--- config.mk ---
export PLATFORM = asap7
export DESIGN_NAME = bitstream_loader
export DESIGN_NICKNAME = d
export VERILOG_FILES = /design/src/rtl/bitstream_loader.sv
export SDC_FILE = /design/constraint.sdc
export NUM_CORES = 1
export LEC_CHECK = 0
export ABC_CLOCK_PERIOD_IN_PS = 240
export BUFFER_PORTS_ARGS = -buffer_cell BUFx2_ASAP7_75t_R
export CORE_MARGIN = 0.5
export CORE_UTILIZATION = 55
export CORNER = BC
export DETAILED_ROUTE_END_ITERATION = 6
export MAX_ROUTING_LAYER = M5
export PLACE_DENSITY = 0.84
export SYNTH_ARGS = -nofsm -noshare
export SYNTH_HDL_FRONTEND = slang
export SYNTH_SLANG_ARGS = --single-unit
--- constraint.sdc ---
# times in ps, capacitances in fF
create_clock -name i_clk -period 240 [get_ports i_clk]
set_clock_uncertainty 20 [all_clocks]
set_input_delay 0 -clock i_clk [delete_from_list [all_inputs] [get_ports i_clk]]
set_output_delay 0 -clock i_clk [all_outputs]
set_load 1 [all_outputs]
--- src/rtl/bitstream_loader.sv ---
// Configuration scan-chain master: accepts host bytes over valid/ready and shifts exactly
// CHAIN_LEN bits LSB-first into the fabric chain, capturing the chain tail as readback bytes.
module bitstream_loader #(
  parameter int CHAIN_LEN = 1024,
  parameter int CLK_DIV   = 2
) (
  input  logic       i_clk,
  input  logic       i_rst_n,
  input  logic       i_start,
  input  logic [7:0] i_s_data,
  input  logic       i_s_valid,
  output logic       o_s_ready,
  output logic       o_busy,
  output logic       o_done,
  output logic [7:0] o_rd_data,
  output logic       o_rd_valid,
  output logic       o_prog_clk,
  output logic       o_prog_en,
  output logic       o_prog_in,
  input  logic       i_prog_out
);
  localparam int BW = $clog2(CHAIN_LEN + 1);
  localparam int DW = (CLK_DIV > 1) ? $clog2(CLK_DIV) : 1;

  typedef enum logic [2:0] {S_IDLE, S_FETCH, S_LOW, S_HIGH, S_FINISH} state_t;

  state_t        r_state, w_state_nx;
  logic [BW-1:0] r_bits;
  logic [DW-1:0] r_div;
  logic [2:0]    r_bidx, r_rbcnt;
  logic [7:0]    r_byte, r_rb;
  logic          w_div_end, w_take, w_rise, w_next_bit;
  logic [2:0]    w_bidx_nx;
  logic [7:0]    w_rb_nx;

  assign w_div_end  = (r_div == DW'(CLK_DIV - 1));
  assign w_take     = (r_state == S_FETCH) && i_s_valid;
  assign w_rise     = (r_state == S_LOW) && w_div_end;
  assign w_next_bit = (r_state == S_HIGH) && w_div_end && (w_state_nx == S_LOW);
  assign w_bidx_nx  = r_bidx + 3'd1;
  // readback bits land at their final position so a short last byte comes out zero-padded
  assign w_rb_nx    = r_rb | (8'(i_prog_out) << r_rbcnt);

  always_ff @(posedge i_clk or negedge i_rst_n) begin
    if (!i_rst_n) r_state <= S_IDLE;
    else          r_state <= w_state_nx;
  end

  always_comb begin
    w_state_nx = r_state;
    case (r_state)
      S_IDLE:   if (i_start) w_state_nx = S_FETCH;
      S_FETCH:  if (i_s_valid) w_state_nx = S_LOW;
      S_LOW:    if (w_div_end) w_state_nx = S_HIGH;
      S_HIGH: begin
        if (w_div_end) begin
          if (r_bits == '0)        w_state_nx = S_FINISH;
          else if (r_bidx == 3'd7) w_state_nx = S_FETCH;
          else                     w_state_nx = S_LOW;
        end
      end
      S_FINISH: w_state_nx = S_IDLE;
      default:  w_state_nx = S_IDLE;
    endcase
  end

  // Chain pins are registered from the next state so they never glitch on state decode.
  always_ff @(posedge i_clk or negedge i_rst_n) begin
    if (!i_rst_n) begin
      o_s_ready  <= 1'b0;
      o_busy     <= 1'b0;
      o_done     <= 1'b0;
      o_rd_data  <= '0;
      o_rd_valid <= 1'b0;
      o_prog_clk <= 1'b0;
      o_prog_en  <= 1'b0;
      o_prog_in  <= 1'b0;
      r_bits     <= '0;
      r_div      <= '0;
      r_bidx     <= '0;
      r_rbcnt    <= '0;
      r_byte     <= '0;
      r_rb       <= '0;
    end else begin
      o_rd_valid <= 1'b0;
      o_s_ready  <= (w_state_nx == S_FETCH);
      o_prog_en  <= (w_state_nx != S_IDLE);
      o_prog_clk <= (w_state_nx == S_HIGH);
      r_div      <= (w_state_nx != r_state) ? '0 : r_div + DW'(1);

      if (r_state == S_IDLE && i_start) begin
        o_busy  <= 1'b1;
        o_done  <= 1'b0;
        r_bits  <= BW'(CHAIN_LEN);
        r_rb    <= '0;
        r_rbcnt <= '0;
      end

      if (w_take) begin
        r_byte    <= i_s_data;
        r_bidx    <= '0;
        o_prog_in <= i_s_data[0];
      end

      // prog_out is sampled here, before the chain sees the prog_clk rise
      if (w_rise) begin
        r_bits <= r_bits - BW'(1);
        if (r_rbcnt == 3'd7 || r_bits == BW'(1)) begin
          o_rd_data  <= w_rb_nx;
          o_rd_valid <= 1'b1;
          r_rb       <= '0;
          r_rbcnt    <= '0;
        end else begin
          r_rb    <= w_rb_nx;
          r_rbcnt <= r_rbcnt + 3'd1;
        end
      end

      if (w_next_bit) begin
        r_bidx    <= w_bidx_nx;
        o_prog_in <= r_byte[w_bidx_nx];
      end

      if (r_state == S_FINISH) begin
        o_busy    <= 1'b0;
        o_done    <= 1'b1;
        o_prog_in <= 1'b0;
      end
    end
  end
endmodule
--- asap7_excerpts/config.mk ---
# Some lines of asap7/config.mk
# A value set with ?= is a default, which the design's own settings replace.
export DONT_USE_CELLS          = *x1p*_ASAP7* *xp*_ASAP7*
export DONT_USE_CELLS          += SDF* ICG*
export IO_PLACER_H             ?= M4
export IO_PLACER_V             ?= M5
export MIN_ROUTING_LAYER       ?= M2
export MIN_CLK_ROUTING_LAYER   ?= M4
export MAX_ROUTING_LAYER       ?= M7
--- asap7_excerpts/tech.lef ---
# Some lines of asap7/lef/asap7_tech_1x_201209.lef
LAYER M2
  TYPE ROUTING ;
  DIRECTION HORIZONTAL ;
  WIDTH 0.018 ;
  PITCH 0.045 0.036 ;
END M2
LAYER M3
  TYPE ROUTING ;
  DIRECTION VERTICAL ;
  PITCH 0.036 ;
  WIDTH 0.018 ;
END M3
LAYER M4
  TYPE ROUTING ;
  DIRECTION HORIZONTAL ;
  PITCH 0.048 ;
  WIDTH 0.024 ;
END M4
LAYER M5
  TYPE ROUTING ;
  DIRECTION VERTICAL ;
  PITCH 0.048 ;
  WIDTH 0.024 ;
END M5
LAYER M6
  TYPE ROUTING ;
  DIRECTION HORIZONTAL ;
  PITCH 0.064 ;
  WIDTH 0.032 ;
END M6
LAYER M7
  TYPE ROUTING ;
  DIRECTION VERTICAL ;
  PITCH 0.064 ;
  WIDTH 0.032 ;
  TYPE ROUTING ;
  DIRECTION VERTICAL ;
END M7
# Some lines of asap7/lef/asap7sc7p5t_28_R_1x_220121a.lef
SITE asap7sc7p5t
  CLASS CORE ;
  SIZE 0.054 BY 0.270 ;
END asap7sc7p5t
--- asap7_excerpts/setRC.tcl ---
# Some lines of asap7/setRC.tcl
# Resistance in kohm and capacitance in fF, per um of wire. Final timing uses extracted values instead.
set_layer_rc -layer M2 -resistance 4.62311E-02 -capacitance 1.84542E-01
set_layer_rc -layer M3 -resistance 3.63251E-02 -capacitance 1.53955E-01
set_layer_rc -layer M4 -resistance 2.03083E-02 -capacitance 1.89434E-01
set_layer_rc -layer M5 -resistance 1.93005E-02 -capacitance 1.71593E-01
set_layer_rc -layer M6 -resistance 1.18619E-02 -capacitance 1.76146E-01
set_layer_rc -layer M7 -resistance 1.25311E-02 -capacitance 1.47030E-01
set_wire_rc -signal -resistance 3.23151E-02 -capacitance 1.73323E-01
set_wire_rc -clock -resistance 5.13971E-02 -capacitance 1.44549E-01
--- asap7_excerpts/cells.lib ---
/* Excerpt of the cell library that the flow read, with its values unchanged. It holds, for a
   selection of cell families, the type with the most total area after synthesis of the first run.
   It also covers part of the worst setup path after synthesis of the first run. Delay tables are
   given for some arcs of that path. Of an arc's conditions, only those that set its delay on the
   path are kept. The other tables are samples, cut to their first index points. All files have the
   units and conditions of the first. Everything else is left out. */
/* asap7/lib/NLDM/asap7sc7p5t_AO_RVT_FF_nldm_211120.lib.gz */
library (asap7sc7p5t_AO_RVT_FF_nldm_211120) {
  delay_model : table_lookup;
  capacitive_load_unit (1,ff);
  leakage_power_unit : "1pW";
  time_unit : "1ps";
  voltage_unit : "1V";
  nom_temperature : 0;
  nom_voltage : 0.77;
  operating_conditions (PVT_0P77V_0C) {
    process : 1;
    temperature : 0;
    voltage : 0.77;
  }
  cell (AO21x1_ASAP7_75t_R) {
    area : 0.08748;
    leakage_power () {
      value : 82.0151;
    }
    pin (Y) {
      direction : output;
      function : "(A1 * A2) + (B)";
    }
    pin (A1) {
      direction : input;
      capacitance : 0.620008;
      rise_capacitance : 0.620008;
      fall_capacitance : 0.611597;
    }
    pin (A2) {
      direction : input;
      capacitance : 0.634173;
      rise_capacitance : 0.634173;
      fall_capacitance : 0.634001;
    }
    pin (B) {
      direction : input;
      capacitance : 0.634463;
      rise_capacitance : 0.626818;
      fall_capacitance : 0.634463;
    }
  }
}
/* asap7/lib/NLDM/asap7sc7p5t_INVBUF_RVT_FF_nldm_220122.lib.gz */
library (asap7sc7p5t_INVBUF_RVT_FF_nldm_211120) {
  cell (INVx1_ASAP7_75t_R) {
    area : 0.04374;
    leakage_power () {
      value : 32.6162;
    }
    pin (Y) {
      direction : output;
      function : "!A";
    }
    pin (A) {
      direction : input;
      capacitance : 0.683716;
      rise_capacitance : 0.683678;
      fall_capacitance : 0.683716;
    }
  }
}
/* asap7/lib/NLDM/asap7sc7p5t_OA_RVT_FF_nldm_211120.lib.gz */
library (asap7sc7p5t_OA_RVT_FF_nldm_211120) {
  lu_table_template (delay_template_7x7_x1) {
    variable_1 : input_net_transition;
    variable_2 : total_output_net_capacitance;
  }
  cell (OA211x2_ASAP7_75t_R) {
    area : 0.11664;
    pin (Y) {
      direction : output;
      function : "(A1 * B * C) + (A2 * B * C)";
      timing () {
        related_pin : "C";
        timing_sense : positive_unate;
        timing_type : combinational;
        when : "(A1 * A2 * B)";
        cell_fall (delay_template_7x7_x1) {
          index_1 ("5, 10, 20, 40, 80, 160, 320");
          index_2 ("1.44, 2.88, 5.76, 11.52, 23.04, 46.08, 92.16");
          values ( \
            "27.1437, 30.0481, 34.6625, 42.3958, 56.3538, 83.3534, 137.074", \
            "28.6706, 31.5883, 36.2155, 43.9349, 57.895, 84.929, 138.605", \
            "31.9513, 34.8739, 39.486, 47.2416, 61.2327, 88.2592, 141.959", \
            "39.046, 41.9706, 46.5695, 54.2892, 68.2576, 95.2904, 148.977", \
            "51.105, 54.2167, 59.0118, 66.8086, 80.8461, 107.709, 161.442", \
            "68.6112, 72.0345, 77.2663, 85.5249, 99.8177, 126.838, 180.398", \
            "94.7547, 98.6063, 104.514, 113.382, 128.08, 155.176, 208.584" \
          );
        }
      }
    }
    pin (A1) {
      direction : input;
      capacitance : 0.541166;
      rise_capacitance : 0.536639;
      fall_capacitance : 0.541166;
    }
    pin (A2) {
      direction : input;
      capacitance : 0.570419;
      rise_capacitance : 0.570067;
      fall_capacitance : 0.570419;
    }
    pin (B) {
      direction : input;
      capacitance : 0.437017;
      rise_capacitance : 0.437017;
      fall_capacitance : 0.430291;
    }
    pin (C) {
      direction : input;
      capacitance : 0.447261;
      rise_capacitance : 0.447261;
      fall_capacitance : 0.439142;
    }
  }
}
/* asap7/lib/NLDM/asap7sc7p5t_SEQ_RVT_FF_nldm_220123.lib */
library (asap7sc7p5t_SEQ_RVT_FF_nldm_220123) {
  lu_table_template (delay_template_7x7) {
    variable_1 : input_net_transition;
    variable_2 : total_output_net_capacitance;
  }
  power_lut_template (passive_power_template_7x1) {
    variable_1 : input_transition_time;
  }
  cell (DFFASRHQNx1_ASAP7_75t_R) {
    area : 0.37908;
    leakage_power () {
      value : 190.671;
    }
    pin (QN) {
      direction : output;
      function : "IQN";
      timing () {
        related_pin : "CLK";
        timing_sense : non_unate;
        timing_type : rising_edge;
        cell_rise (delay_template_7x7) {
          index_1 ("5, 10, 20, 40, 80, 160, 320");
          index_2 ("0.72, 1.44, 2.88, 5.76, 11.52, 23.04, 46.08");
          values ( \
            "36.9439, 40.4758, 46.3054, 55.9834, 72.4464, 103.23, 163.707", \
            "38.459, 42.001, 47.8334, 57.5094, 74.0094, 104.727, 165.441", \
            "41.1668, 44.7092, 50.5411, 60.2201, 76.7139, 107.432, 168.159", \
            "45.1073, 48.6359, 54.4694, 64.1477, 80.6348, 111.372, 172.001", \
            "50.24, 53.786, 59.6159, 69.2883, 85.7843, 116.456, 177.253", \
            "56.9003, 60.432, 66.263, 75.9417, 92.3965, 123.158, 183.723", \
            "64.9872, 68.507, 74.3301, 83.9773, 100.474, 131.281, 191.669" \
          );
        }
      }
    }
    pin (CLK) {
      direction : input;
      capacitance : 0.503152;
      rise_capacitance : 0.503152;
      fall_capacitance : 0.502958;
      internal_power () {
        when : "(!D * !RESETN * !SETN * !QN)";
        rise_power (passive_power_template_7x1) {
          index_1 ("5, 10");
          values ( \
            "0.3345, 0.32966" \
          );
        }
      }
    }
    pin (D) {
      direction : input;
      capacitance : 0.623429;
      rise_capacitance : 0.623429;
      fall_capacitance : 0.620511;
    }
    pin (RESETN) {
      direction : input;
      capacitance : 0.802909;
      rise_capacitance : 0.802909;
      fall_capacitance : 0.800303;
    }
    pin (SETN) {
      direction : input;
      capacitance : 1.16446;
      rise_capacitance : 1.16211;
      fall_capacitance : 1.16446;
    }
    ff (IQN,IQNN) {
      clear : "!SETN";
      clocked_on : "CLK";
      next_state : "!D";
      preset : "!RESETN";
    }
  }
}
* Cells and area after synthesis of the first run, for the excerpt's cell types
** Instances and area
- DFFASRHQNx1 :: count 52, total area 19.712 µm²
- AO21x1 :: count 27, total area 2.362 µm²
- INVx1 :: count 37, total area 1.618 µm²
- OA211x2 :: count 5, total area 0.583 µm²
- other types (28) :: count 148, total area 15.105 µm²
- all cells :: count 269, total area 39.381 µm²

* Cell delays on the worst setup path before layout of the first run
No wires, ideal clock.
** Launch
- Kind :: reg-to-reg
- Launch clock arrival :: 0.0 ps
** Arcs
- DFFASRHQNx1 :: arc CLK -> QN, edge in and out rise -> rise, slew at the input 0.0 ps, fanout 5, load 3.69 fF, arc delay 47.5 ps, output arrival 47.5 ps
- AND4x2 :: arc A -> Y, edge in and out rise -> rise, slew at the input 32.1 ps, fanout 4, load 3.67 fF, arc delay 35.3 ps, output arrival 82.9 ps
- AND5x2 :: arc D -> Y, edge in and out rise -> rise, slew at the input 19.2 ps, fanout 3, load 2.36 fF, arc delay 32.8 ps, output arrival 115.7 ps
- AO21x1 :: arc A2 -> Y, edge in and out rise -> rise, slew at the input 15.3 ps, fanout 1, load 1.33 fF, arc delay 16.9 ps, output arrival 132.5 ps
- BUFx6f :: arc A -> Y, edge in and out rise -> rise, slew at the input 11.5 ps, fanout 9, load 7.16 fF, arc delay 15.5 ps, output arrival 148.1 ps
- NAND2x2 :: arc B -> Y, edge in and out rise -> fall, slew at the input 10.6 ps, fanout 10, load 8.90 fF, arc delay 14.6 ps, output arrival 162.7 ps
- OA211x2 :: arc C -> Y, edge in and out fall -> fall, slew at the input 24.1 ps, fanout 1, load 0.62 fF, arc delay 31.8 ps, output arrival 194.5 ps
** End of the path
- Arrival time :: 194.5 ps
- Data required time :: 214.0 ps
- Path slack :: 19.6 ps

==> flow_summary.toml, run 1 <==
[worst_setup_path]
crit_type = "reg -> reg"
endpoint_kind = "register"
crit_required_ps = 249
crit_path_start_kind = "register"
crit_arrival_ps = 239
worstPathMaxFanout = 8

[cts]
path_clk_slew_ps = 31
tritoncts = "built"
ctsRootBufferMaster = "BUFx2"
clockBufferDepth = 2
htreeDepth = 2
cts_made_buffers = 5
clock-sinks = 52
clk_latency_ps = 41
ctsResizeCount = 0

[route]
dr.pass1.iters = 4
detail-route-antenna-nets = 0
drt_iter0_markers = 104
drc = 0
wl_um = 709
dr_total_vias = 2931
vias_per_cell = 6.26
post_drt_wl_per_cell_um = 1.51

[timing]
fin_crit_ps = 230
rsz0062_at_grt = "false"
drv_slew = 0
fin_setup_tns_ps = 0
worst_pin_slew_ps = 165
hold_viol = 0
setup_viol = 0
period_share = 0.958
slew_headroom = 0.483
fmax_mhz = 4350

[grt]
grt_start_max_net_pins = 53
grt_pass1_wl_um = 1210
grt_usage = 0.137
overflow = 0
grt_pass1_vias = 2752

[final_layout]
nets = 418
drive_gt1_frac = 0.333
final_common_cell = "BUFx2"
area.growth.synth_to_final_pct = 26.7
diodes = 0
final_cells = 468
final_cell_mix = "85 x BUFx2, 52 x DFFASRHQNx1, 52 x TIEHIx1"

[hold_path]
hold_path.class = "in -> async"

[placement]
dp_hpwl_um = 462
numPortBuffers = 27
place_congestion = 0.579
dp.cells = 409

[floorplan]
dieWidth_um = 9.46
die_h_um = 9.46
dieArea_um2 = 89.5
start_util = 0.562
io_pins = 28
core.rowCount = 31
core_area_um2 = 70.1

[job]
maxCapViolations = 0

[yosys]
yosysUniqueCellTypes = 32
synth_seq_area_share = 0.501
synth_top_area_share = 0.501
avgSynthCellArea_um2 = 0.146
ys_ff_latch = 52
yosysWarnings = 1
yosys.area.top_type = "DFFASRHQNx1"
ys_top_cells_by_area = "DFFASRHQNx1 50%, AO21x1 6.0%, AOI21x1 4.4%"
netlist_area_um2 = 39.4
syn_inst = 269

[power_and_ir_drop]
p_leak_nw = 24.9
powerDensity_mw_per_mm2 = 28900
ir_worst_vdd_v = 0.00681

[run_status]
status = "finished clean"
-- layout make-up --
cell class	instances	area, µm²
Tap cell	62	1.81
Inverter	38	1.68
Timing Repair Buffer	90	6.74
Fill cell	342	20.2
Multi-Input combinational cell	166	17.0
Tie cell	52	2.27
Clock buffer	8	0.685
Sequential cell	52	19.7
-- final timing paths --
kind | from | to | slack [ps] | cells past startpoint
worst max-delay path | r_bits[2]$_DFFE_PN0P_ | o_rd_data[0]$_DFFE_PN0P_ | 10 | 6
worst min-delay path | i_rst_n | r_rb[2]$_DFFE_PN0P_ | 0.6 | 4
worst max register to register | r_bits[2]$_DFFE_PN0P_ | o_rd_data[0]$_DFFE_PN0P_ | 10 | 6
worst min register to register | r_rb[1]$_DFFE_PN0P_ | r_rb[1]$_DFFE_PN0P_ | 19 | 1
max in group asynchronous | i_rst_n | r_bits[5]$_DFFE_PN0P_ | 163 | 4
min in group i_clk | i_s_valid | r_state[0]$_DFF_PN0_ | 2 | 6
-- cells in the mapped netlist, drive strengths merged --
library cell and number:
AND2 10, AND3 15, AND4 11, AND5 3
AO21 27, AO32 1, AOI21 15, AOI211 2
BUF 12, DFFASRHQN 52, INV 38, NAND2 18
NAND3 1, NOR2 9, NOR3 3, OA21 10
OA211 5, OA31 1, OAI21 6, OAI22 1
OR2 4, OR3 18, OR4 4, TIEHI 1
XNOR2 1, XOR2 1
-- repair_timing --
action                     4_1_cts  5_1_grt
setup buffers                    0        0
hold buffers                    51        0
hold endpoints to repair        92        0
setup endpoints to repair        0        0
-- cell families after synthesis --
family / count (synthesis) / synth area share
xor+xnor: 2 / 0.00815
flops: 52 / 0.501
simple gates: 96 / 0.239
compound gates: 68 / 0.184
other cells: 1 / 0.00111
buf+inv: 50 / 0.0670
-- metal layers --
metal  part of all wire  GRT usage  wire, µm  vias up
M7                    0          -         0        -
M4                0.093     0.0204        66       19
M2                 0.35      0.236       249     1610
M5                0.014     0.0198        10        0
M1                    -          -         -     1130
M6                    0          -         0        0
M3                 0.54      0.234       383      172
-- power by group --
group          internal, W  total (W)  switching (W)
Sequential        0.000445   0.000546       0.000101
Combinational     0.000372   0.000744       0.000372
Clock            0.0000577   0.000153      0.0000956
-- registers in the layout (all words and copies together), names as in the netlist, 3 cells and up --
register / flops
o_rd_data: 8
r_bidx: 3
r_bits: 11
r_byte: 8
r_rb: 8
r_rbcnt: 3
r_state: 3
-- stage by stage --
stage                     utilization  instance area [µm²]  hold slack [ps]  setup WS, ps  power [W]
final                           0.712                 49.9            0.610          10.1    0.00144
after global routing            0.712                 49.9            0.966          6.57    0.00149
after CTS                       0.712                 49.9             1.30          11.4    0.00143
after detailed placement        0.649                 45.5            -5.20          16.4    0.00124
after global placement          0.649                 45.5            -5.35          18.8    0.00122
after floorplan                     -                 41.6            -36.9          19.6    0.00113
-- worst max-delay path: stages, from the launching register on --
cell,delay (ps)
DFFASRHQNx1,54
AND4x2,35
AND5x2,33
AO21x1,22
BUFx3,21
AO21x1,15
OA21x2,16
Power figures use the tool's default switching activity.
==> run 2, diff against run 1 <==
Settings changed: BUFFER_PORTS_ARGS -buffer_cell BUFx2_ASAP7_75t_R to -buffer_cell BUFx4_ASAP7_75t_R, CORE_UTILIZATION 55 to 28, PLACE_DENSITY 0.84 to 0.54, TNS_END_PERCENT set to 100.
==> run 2 against run 1 <==
Fmax hardly changed. Non-clock buffer count is 1 higher. Global-route usage is 6.3 points lower. Combinational power is 3.1% higher. Largest power group unchanged. Largest cell class unchanged. Sequential share of layout area is 1.4 points lower. Critical path depth stayed put. Cell count is 5.3% higher.
==> flow_summary.toml, run 2 (synthesis gave the netlist of run 1 again) <==
[worst_setup_path]
crit_required_ps = 252
crit_arrival_ps = 242
endpoint_kind = "register"
setup.worst_path.start = "r_bits[7]$_DFFE_PN0P_"
crit_path_start_kind = "register"
worstPathMaxFanout = 9
crit_type = "reg -> reg"
rr_startpoint = "r_bits[7]$_DFFE_PN0P_"

[final_layout]
drive_gt1_frac = 0.334
final_area_um2 = 51.7
area.growth.synth_to_final_pct = 31.2
nFillCells = 686
nets = 419
final_cell_mix = "52 x DFFASRHQNx1, 52 x TIEHIx1, 48 x BUFx2"
top_register = "r_bits"
fin_util = 0.378
multi_input_area_um2 = 17.0
seq_area_um2 = 19.7
largest_reg_flops = 11
diodes = 0

[floorplan]
core_area_um2 = 137
die_h_um = 12.9
core.rowCount = 43
dieWidth_um = 12.9
io_pins = 28
dieArea_um2 = 165
start_util = 0.288

[route]
drt_iter0_markers = 61
drc = 0
dr.pass1.iters = 4
wl_m4_um = 38
detail-route-antenna-nets = 0
dr_total_vias = 2845
vias_per_cell = 5.77
top_layer = "M5"
post_drt_wl_per_cell_um = 1.45
wl_m3_um = 355
wl_um = 713
wl_m2_um = 304

[cts]
clockBufferDepth = 2
ctsResizeCount = 0
path_clk_slew_ps = 23
cts_hold_buf = 48
clock-sinks = 52
cts_made_buffers = 5
ctsRootBufferMaster = "BUFx4"
htreeDepth = 2
cts_setup_buffers = 0
clk_latency_ps = 45
tritoncts = "built"

[power_and_ir_drop]
pwr-share-comb = 0.513
p_switching_w = 0.000577
internal_power_w = 0.000918
seq_power_share = 0.364
powerDensity_mw_per_mm2 = 28900
ir_worst_vdd_v = 0.00582
swShare = 0.386
p_leak_nw = 26.8
p_clk_frac = 0.124

[timing]
fmax_mhz = 4350
slew_headroom = 0.462
period_share = 0.958
rsz0062_at_grt = "false"
fin_crit_ps = 230
worst_pin_slew_ps = 172
hold_viol = 0
fin_setup_tns_ps = 0
setup_viol = 0
drv_slew = 0

[grt]
grt_pass1_vias = 2644
grt_pass1_wl_um = 1220
overflow = 0
grt_start_max_net_pins = 53
grt_usage = 0.0735

[placement]
placed_area_um2 = 47.3
numPortBuffers = 27
dp_hpwl_um = 510
place_congestion = 0.526

[job]
maxCapViolations = 0

[hold_path]
hold_path.class = "in -> reg"
min_from = "i_s_data[0]"

[run_status]
status = "finished clean"
-- run 2: cell types whose count changed in the layout (fill, tap and decap cells not counted), sizes merged --
| cell | before | now |
|---|---|---|
| INV | 38 | 40 |
| BUF | 98 | 97 |
-- run 2: per-stage QoR --
stage	setup slack [ps]	power, W	hold WS, ps	cells
after floorplan	19.6	0.00113	-36.9	320
after global placement	17.7	0.00127	0.306	437
after detailed placement	13.4	0.00127	0.635	437
after CTS	10.5	0.00150	0.862	493
after global routing	5.27	0.00156	1.71	493
final	10.0	0.00150	1.21	493
-- run 2: power groups by stage --
stage | combinational [W] | clock, W | sequential (W)
2_1_floorplan | 0.000587 | 0 | 0.000539
3_3_place_gp | 0.000716 | 0 | 0.000553
3_5_place_dp | 0.000719 | 0 | 0.000553
4_1_cts | 0.000769 | 0.000189 | 0.000544
5_1_grt | 0.000807 | 0.000197 | 0.000552
6_report | 0.000767 | 0.000185 | 0.000544
-- run 2: cell type report --
type	count	share of cell area
multi-input combinational	166	0.329
timing repair buffer	91	0.148
inverter	38	0.0324
clock buffer	6	0.0133
tie	52	0.0440
clock inverter	2	0.00339
tap	86	0.0485
sequential	52	0.381
-- run 2: critical path, cell delays in order, from the launching register on --
cell,delay [ps]
DFFASRHQNx1,52
AND3x1,25
AND5x2,29
AO21x1,33
NAND2x2,16
BUFx3,23
OA21x2,19
-- run 2: path summary, 6_finish.rpt --
path / slack (ps) / end / cells after the start
min reg2reg: 19 / r_rb[1]$_DFFE_PN0P_ / 1
min in group asynchronous: 7 / r_div$_DFF_PN0_ / 4
max in group asynchronous: 162 / r_bits[10]$_DFFE_PN0P_ / 4
max reg2reg: 10 / o_rd_data[7]$_DFFE_PN0P_ / 6
max: 10 / o_rd_data[7]$_DFFE_PN0P_ / 6
min: 1 / r_byte[0]$_DFFE_PN0P_ / 7
-- run 2: layer usage --
metal / up-vias / global-route usage
M1: 1132 / -
M2: 1596 / 0.136
M3: 99 / 0.111
M4: 18 / 0.0124
M5: 0 / 0.0160
M6: 0 / -
M7: - / -
